File: src/rtl/lsu.sv
// rtl/lsu.sv - load/store unit bridging a single-request port to a word-wide memory
// Handles byte/half/word access with lane steering, extension and range/alignment errors.
module lsu #(
    parameter logic [31:0] MEM_BASE  = 32'h8000_0000,
    parameter int          MEM_WORDS = 65536
) (
    input  logic        clk,
    input  logic        rst_n,

    input  logic        req_valid,
    output logic        req_ready,
    input  logic        req_wen,
    input  logic [31:0] req_addr,
    input  logic [1:0]  req_size,
    input  logic        req_unsigned,
    input  logic [31:0] req_wdata,

    output logic        resp_valid,
    input  logic        resp_ready,
    output logic [31:0] resp_rdata,
    output logic        resp_err,

    output logic [31:0] mem_raddr,
    output logic        mem_ren,
    input  logic [31:0] mem_rdata,

    output logic [31:0] mem_waddr,
    output logic [31:0] mem_wdata,
    output logic [3:0]  mem_wmask,
    output logic        mem_wen
);

    localparam logic [1:0] SZ_BYTE = 2'b00;
    localparam logic [1:0] SZ_HALF = 2'b01;
    localparam logic [1:0] SZ_WORD = 2'b10;

    // One past the last valid byte; 33 bits so a window ending at 4 GiB does not wrap.
    localparam logic [32:0] MEM_END = {1'b0, MEM_BASE} + 33'(MEM_WORDS) * 33'd4;

    typedef enum logic [1:0] {
        IDLE    = 2'd0,
        RD_WAIT = 2'd1,
        RESP    = 2'd2
    } state_t;

    state_t      state;
    logic [1:0]  lat_lane;
    logic [1:0]  lat_size;
    logic        lat_unsigned;

    logic [29:0] word_idx;
    logic        in_range;
    logic        req_err;
    logic        accept;
    logic [7:0]  load_byte;
    logic [15:0] load_half;
    logic [31:0] load_ext;

    assign word_idx = 30'((req_addr - MEM_BASE) >> 2);
    assign in_range = ({1'b0, req_addr} >= {1'b0, MEM_BASE}) && ({1'b0, req_addr} < MEM_END);

    always_comb begin
        req_err = !in_range;
        case (req_size)
            SZ_HALF: if (req_addr[0])             req_err = 1'b1;
            SZ_WORD: if (req_addr[1:0] != 2'b00)  req_err = 1'b1;
            SZ_BYTE: ;
            default:                              req_err = 1'b1;
        endcase
    end

    // Gated by rst_n so the memory sees no strobes while reset is held.
    assign req_ready = rst_n && (state == IDLE);
    assign accept    = req_ready && req_valid;
    assign mem_ren   = accept && !req_err && !req_wen;
    assign mem_wen   = accept && !req_err && req_wen;
    assign mem_raddr = {2'b00, word_idx};
    assign mem_waddr = {2'b00, word_idx};

    always_comb begin
        mem_wdata = req_wdata;
        mem_wmask = 4'b0000;
        case (req_size)
            SZ_BYTE: begin
                mem_wdata = {4{req_wdata[7:0]}};
                mem_wmask = 4'b0001 << req_addr[1:0];
            end
            SZ_HALF: begin
                mem_wdata = {2{req_wdata[15:0]}};
                mem_wmask = req_addr[1] ? 4'b1100 : 4'b0011;
            end
            default: begin
                mem_wdata = req_wdata;
                mem_wmask = 4'b1111;
            end
        endcase
        if (!mem_wen)
            mem_wmask = 4'b0000;
    end

    always_comb begin
        load_byte = mem_rdata[8*lat_lane +: 8];
        load_half = mem_rdata[16*lat_lane[1] +: 16];
        case (lat_size)
            SZ_BYTE: load_ext = {{24{load_byte[7] & ~lat_unsigned}}, load_byte};
            SZ_HALF: load_ext = {{16{load_half[15] & ~lat_unsigned}}, load_half};
            default: load_ext = mem_rdata;
        endcase
    end

    always_ff @(posedge clk or negedge rst_n) begin
        if (!rst_n) begin
            state        <= IDLE;
            resp_valid   <= 1'b0;
            resp_rdata   <= 32'h0;
            resp_err     <= 1'b0;
            lat_lane     <= 2'b00;
            lat_size     <= 2'b00;
            lat_unsigned <= 1'b0;
        end else begin
            case (state)
                IDLE: begin
                    if (req_valid) begin
                        if (req_err || req_wen) begin
                            state      <= RESP;
                            resp_valid <= 1'b1;
                            resp_rdata <= 32'h0;
                            resp_err   <= req_err;
                        end else begin
                            state        <= RD_WAIT;
                            lat_lane     <= req_addr[1:0];
                            lat_size     <= req_size;
                            lat_unsigned <= req_unsigned;
                        end
                    end
                end
                RD_WAIT: begin
                    state      <= RESP;
                    resp_valid <= 1'b1;
                    resp_rdata <= load_ext;
                    resp_err   <= 1'b0;
                end
                RESP: begin
                    if (resp_ready) begin
                        state      <= IDLE;
                        resp_valid <= 1'b0;
                    end
                end
                default: begin
                    state      <= IDLE;
                    resp_valid <= 1'b0;
                end
            endcase
        end
    end

endmodule

File: config.mk
export PLATFORM = ihp-sg13g2
export DESIGN_NAME = lsu
export DESIGN_NICKNAME = d
export VERILOG_FILES = /design/src/rtl/lsu.sv
export SDC_FILE = /design/constraint.sdc
export NUM_CORES = 1
export LEC_CHECK = 0
export BUFFER_PORTS_ARGS = -buffer_cell sg13g2_buf_2
export CORE_UTILIZATION = 46
export CTS_BUF_LIST = sg13g2_buf_8
export DETAILED_ROUTE_END_ITERATION = 6
export PLACE_DENSITY = 0.95
export SETUP_SLACK_MARGIN = 0.5
export SKIP_LAST_GASP = 1
export SLEW_MARGIN = 20
export SYNTH_ARGS = -nofsm -noshare
export SYNTH_HDL_FRONTEND = slang
export SYNTH_SLANG_ARGS = --single-unit
File: constraint.sdc
create_clock -name clk -period 3.9 [get_ports clk]
set_clock_uncertainty 0.15 [all_clocks]
set_input_delay 1.17 -clock clk [delete_from_list [all_inputs] [get_ports clk]]
set_output_delay 1.17 -clock clk [all_outputs]
set_load 0.005 [all_outputs]
---- After elaboration in Yosys (flattened, before gate mapping) ----
Cells that the tools add are included.
operators by class
  add/subtract/negate cells ............... 1
  order comparisons ....................... 2
  equal/unequal tests ..................... 8
  shift operators ......................... 3
  multiplexer cells ....................... 22
  bitwise operators ....................... 4
  reduce and logical (&&, ||, !) cells .... 19
operator list
  operator                                                            count
  32-bit case mux with 2 select lines                                 3
  32-bit 2-to-1 mux                                                   2
  32-bit >= comparator (second input constant)                        1
  32-bit less-than comparator (second input constant)                 1
  32-bit by 6-bit variable part select with 16-bit output             1
  32-bit by 6-bit variable part select with 8-bit output              1
  32-bit subtractor (second input constant)                           1
  3-bit AND reduction                                                 3
  4-bit 2-to-1 mux                                                    2
  4-bit case mux with 2 select lines                                  1
  1-bit 2-to-1 mux                                                    7
  2-bit by 1-bit == test with 1-bit output (second input constant)    3
  1-bit logical AND                                                   6
  2-bit zero test                                                     3
  2-bit 2-to-1 mux                                                    3
  1-bit case mux with 3 select lines                                  2
  2-bit case mux with 3 select lines                                  1
  2-bit == test (second input constant)                               2
  2-bit != test (second input constant)                               2
  2-bit nonzero test                                                  2
  1-bit by 2-bit left shift with 4-bit output (first input constant)  1
  1-bit zero test                                                     3
  1-bit bitwise AND                                                   2
  2-bit by 1-bit != test with 1-bit output (second input constant)    1
  4 further kinds                                                     5
word-level totals
  register bits after elaboration ......... 41
  output and inout port bits .............. 137
  word-level logic and storage cells ...... 66

---- Logic depth before layout (Yosys ltp) ----
  word-level depth ........................ 9
  mapped depth ............................ 8
  gate-level depth less buffers ........... 5

---- Worst setup path after synthesis ----
OpenSTA, ideal clock, no wires.
  path kind ............................... input -> output
  start ................................... input req_addr[18]
  end ..................................... output mem_wmask[0]
  arrival ................................. 1.956 ns
  data required time ...................... 2.580 ns
  slack ................................... 0.624 ns
  stages on the path ...................... 5
  buffers on the path ..................... 0
  cell sequence ........................... nor4_2 > nand4_1 > or2_1 > nor4_2 > nor2b_1
on the way
  cells in the longest elaborated chain, start to end .. 9
  elaborated cells between the ends (all ways) .. 11
ends and longest elaborated chain
  what                                                                 line    text
  start: declaration                                                   13      input logic [31:0] req_addr,
  32-bit >= comparator or 32-bit less-than comparator (tied branches)  60      assign in_range = ({1'b0, req_addr} >= {1'b0, MEM_BASE}) && ({1'b0, req_addr} < MEM_END);
  1-bit logical AND (*)                                                60
  1-bit zero test (*)                                                  63      req_err = !in_range;
  1-bit 2-to-1 mux, on equally long branches                           66, 65
  1-bit case mux with 3 select lines (*)                               64      case (req_size)
  1-bit zero test (*)                                                  76      assign mem_wen = accept && !req_err && req_wen;
  1-bit logical AND (*) (2 in a row)                                   76
  net mem_wen                                                          30      output logic mem_wen
  4-bit 2-to-1 mux (*)                                                 97      if (!mem_wen)
  end: declaration                                                     29      output logic [3:0] mem_wmask,
Mark *: on every way through the listed nets, which the timed path passes. The rest lies on a longest branch.

---- Worst setup path after layout ----
  start ................................... input req_addr[21]
  end ..................................... output mem_wmask[2]
on the way
  cells in the longest elaborated chain, start to end .. 9
  elaborated cells between the ends (all ways) .. 11
ends and longest elaborated chain
  what                                                                 line
  32-bit >= comparator or 32-bit less-than comparator (tied branches)  60
  1-bit logical AND (*)                                                60
  1-bit zero test (*)                                                  63
  1-bit 2-to-1 mux, on equally long branches                           66, 65
  1-bit case mux with 3 select lines (*)                               64
  1-bit zero test (*)                                                  76
  1-bit logical AND (*) (2 in a row)                                   76
  4-bit 2-to-1 mux (*)                                                 97
Every way passes the cells marked *; elsewhere a longest branch is shown, timed or not.

==> results.toml <==
[clock_tree]
cts.clk_slew.worst_paths_ns = 0.03
hold_buffers = 0
cts_max_path_buffers = 2
cts_tree = "done"
cts.htree.levels = 3
clk_latency_ns = 0.17
cts_root_buf = "buf_8"
cts_num_sinks = 41
cts_buffers = 9

[detailed_routing]
vias = 3315
first_iter_violations = 290
ant_nets = 0
drc = 0
routed_wl_microns = 16430
wl_metal4_microns = 959
vias_per_cell = 6.105
dr.pass1.iters = 5
routed.top_layer = "Metal5"
wl_metal2_microns = 7735
route.metal3.wl_microns = 7724
wl_per_cell_microns = 30.25

[final_layout]
final_cells = 543
drive_gt1_frac = 0.3831
mostFrequentLayoutCell = "buf_2"
final_util = 0.6115
fillers = 593
antenna_cells = 0
areaGrowthSynthToFinish_pct = 30.04
nets = 642
layout_common_cells = "190 x buf_2, 55 x o21ai_1, 41 x dfrbpq_1"

[timing]
worst_pin_slew_ns = 0.5159
fin_crit_ns = 3.474
hold_violations = 0
rsz0062_at_grt = "yes"
tns_ns = 0
drv_fanout = 0
setup_viol = 0
max_freq_mhz = 287.8
worst_hold_slack_ns = 0.1486
slew-limit-headroom = 0.7942
period_share = 0.8908
final_max_slew_viol_count = 0

[global_routing]
grt_pass1_vias = 3177
grt-ovfl-total = 0
grt_pass1_wl_microns = 23560
grt_usage = 0.1063
antenna_found_initial = 0
grt_max_degree = 9

[power]
clock_power_share = 0.286
p_leak_nw = 326.0
p_comb_frac = 0.140
p_sw_uw = 184.0
vdd_ir_drop_max_mv = 2.706
switching_share = 0.1833
powerDensity_nw_per_um2 = 144.9
internal-power_uw = 819.4
pwr-share-seq = 0.575

[setup_path]
startpoint_type = "primary input"
cp.required_ns = 2.58
path_class = "in -> out"
cp_max_fo = 5
crit_arrival_ns = 2.15
critPathCaptureType = "output port"
regToRegSetupSlack_ns = 2.30

[yosys]
syn_area_sq_um = 5327
synth_cell_types = 27
syn_inst = 391
ys_seq_elements = 41
yosysWarnings = 1
ys_seq_area_frac = 0.3771
avgSynthCellArea_sq_um = 13.62

[min_path]
min_path_type = "reg -> reg"

[floorplan]
initial_core_util = 0.4702
nWellTaps = 0
io_pins = 241
rows = 28
fp.dieW_microns = 142.6
die_y_microns = 142.6
core_area_sq_um = 11330
dieArea_sq_um = 20340

[job]
max-cap-violations = 0

[placement]
io_buffers = 188
gp_congestion = 0.6230
dpl.hpwl_microns = 13760
post-place-cells = 520

[outcome]
status = "finished clean"
## power by group through the flow
stage	Sequential (mW)	Combinational (mW)	Clock, mW
after floorplan	0.582	0.0655	0
after global placement	0.582	0.129	0
after detailed placement	0.582	0.135	0
after CTS	0.577	0.138	0.294
after global routing	0.577	0.152	0.311
final	0.577	0.140	0.287
## worst paths after layout
check / startpoint / to / depth (start not counted)
min in group asynchronous: rst_n / resp_rdata[28]$_DFFE_PN0P_ / 1
setup reg to reg: lat_lane[1]$_DFFE_PN0P_ / resp_rdata[26]$_DFFE_PN0P_ / 8
setup / recovery: req_addr[21] / mem_wmask[2] / 9
max in group asynchronous: rst_n / resp_rdata[2]$_DFFE_PN0P_ / 3
hold / removal: resp_rdata[19]$_DFFE_PN0P_ / resp_rdata[19]$_DFFE_PN0P_ / 2
hold reg to reg: resp_rdata[19]$_DFFE_PN0P_ / resp_rdata[19]$_DFFE_PN0P_ / 2
## cells in the mapped netlist
master | count | area (sq um)
a21o_1 | 25 | 317.5
a21oi_1 | 38 | 344.7
a22oi_1 | 9 | 97.64
and2_1 | 12 | 108.9
and3_1 | 1 | 12.70
buf_1 | 79 | 573.4
buf_2 | 6 | 54.43
buf_4 | 1 | 14.52
buf_8 | 2 | 47.17
dfrbpq_1 | 41 | 2009
inv_1 | 26 | 141.5
mux2_1 | 25 | 453.6
nand2_1 | 23 | 166.9
nand2b_1 | 2 | 18.14
nand3_1 | 1 | 9.072
nand3b_1 | 7 | 88.91
nand4_1 | 1 | 10.89
nor2_1 | 10 | 72.58
nor2_2 | 1 | 10.89
nor2b_1 | 14 | 127.0
nor3_1 | 3 | 27.22
nor3_2 | 2 | 32.66
nor4_1 | 1 | 10.89
nor4_2 | 2 | 43.55
o21ai_1 | 55 | 499.0
or2_1 | 3 | 27.22
tielo | 1 | 7.258
## layout make-up
cell class	count	area, sq um	area share
Multi-Input combinational cell	235	2495	0.3601
Clock inverter	7	38.10	0.005500
Tie cell	4	29.03	0.004191
Inverter	26	141.5	0.02043
Sequential cell	41	2009	0.2899
Timing Repair Buffer	221	2003	0.2892
Clock buffer	9	212.3	0.03064
## metrics by stage
stage / area, sq um / setup WS [ns] / power, mW
6_report: 6927 / 0.4259 / 1.004
3_3_place_gp: 6554 / 0.3258 / 0.7107
2_1_floorplan: 5349 / 0.6237 / 0.6471
4_1_cts: 6907 / 0.4577 / 1.009
5_1_grt: 6927 / 0.3504 / 1.040
3_5_place_dp: 6554 / 0.2573 / 0.7165
## routing by layer
layer | up-vias | global-route usage
Metal1 | 1585 | -
Metal2 | 1535 | 0.2633
Metal3 | 193 | 0.1684
Metal4 | 2 | 0.004841
Metal5 | - | 0
## critical path, cell delays in order
cell     delay, ns
buf_16        0.06
nor4_2        0.13
nand4_1       0.12
buf_2         0.11
or2_1         0.12
nor4_2        0.09
buf_2         0.13
nor2b_2       0.13
buf_2         0.09
## registers in the layout, summed over array words and instances, names as in the netlist
name and flops:
resp_err 1, resp_valid 1, lat_size 2, lat_lane 2, state 2, lat_unsigned 1, resp_rdata 32
## kinds of logic (layout without fill, tap and decap cells)
| kind of cell | Yosys count | in the layout | share of synthesized area |
|---|---|---|---|
| buffers and inverters | 114 | 263 | 0.1560 |
| flip-flops | 41 | 41 | 0.3771 |
| other | 1 | 4 | 0.001362 |
| AO/OA/AOI/OAI | 127 | 127 | 0.2363 |
| multiplexers | 25 | 25 | 0.08516 |
| AND/OR/NAND/NOR | 83 | 83 | 0.1441 |
## what timing repair did
action	in CTS	in global routing
setup buffers	5	2
setup endpoints to repair	5	12
gates resized for setup	5	2
pin swaps	5	2
(Power assumes the default switching activity.)
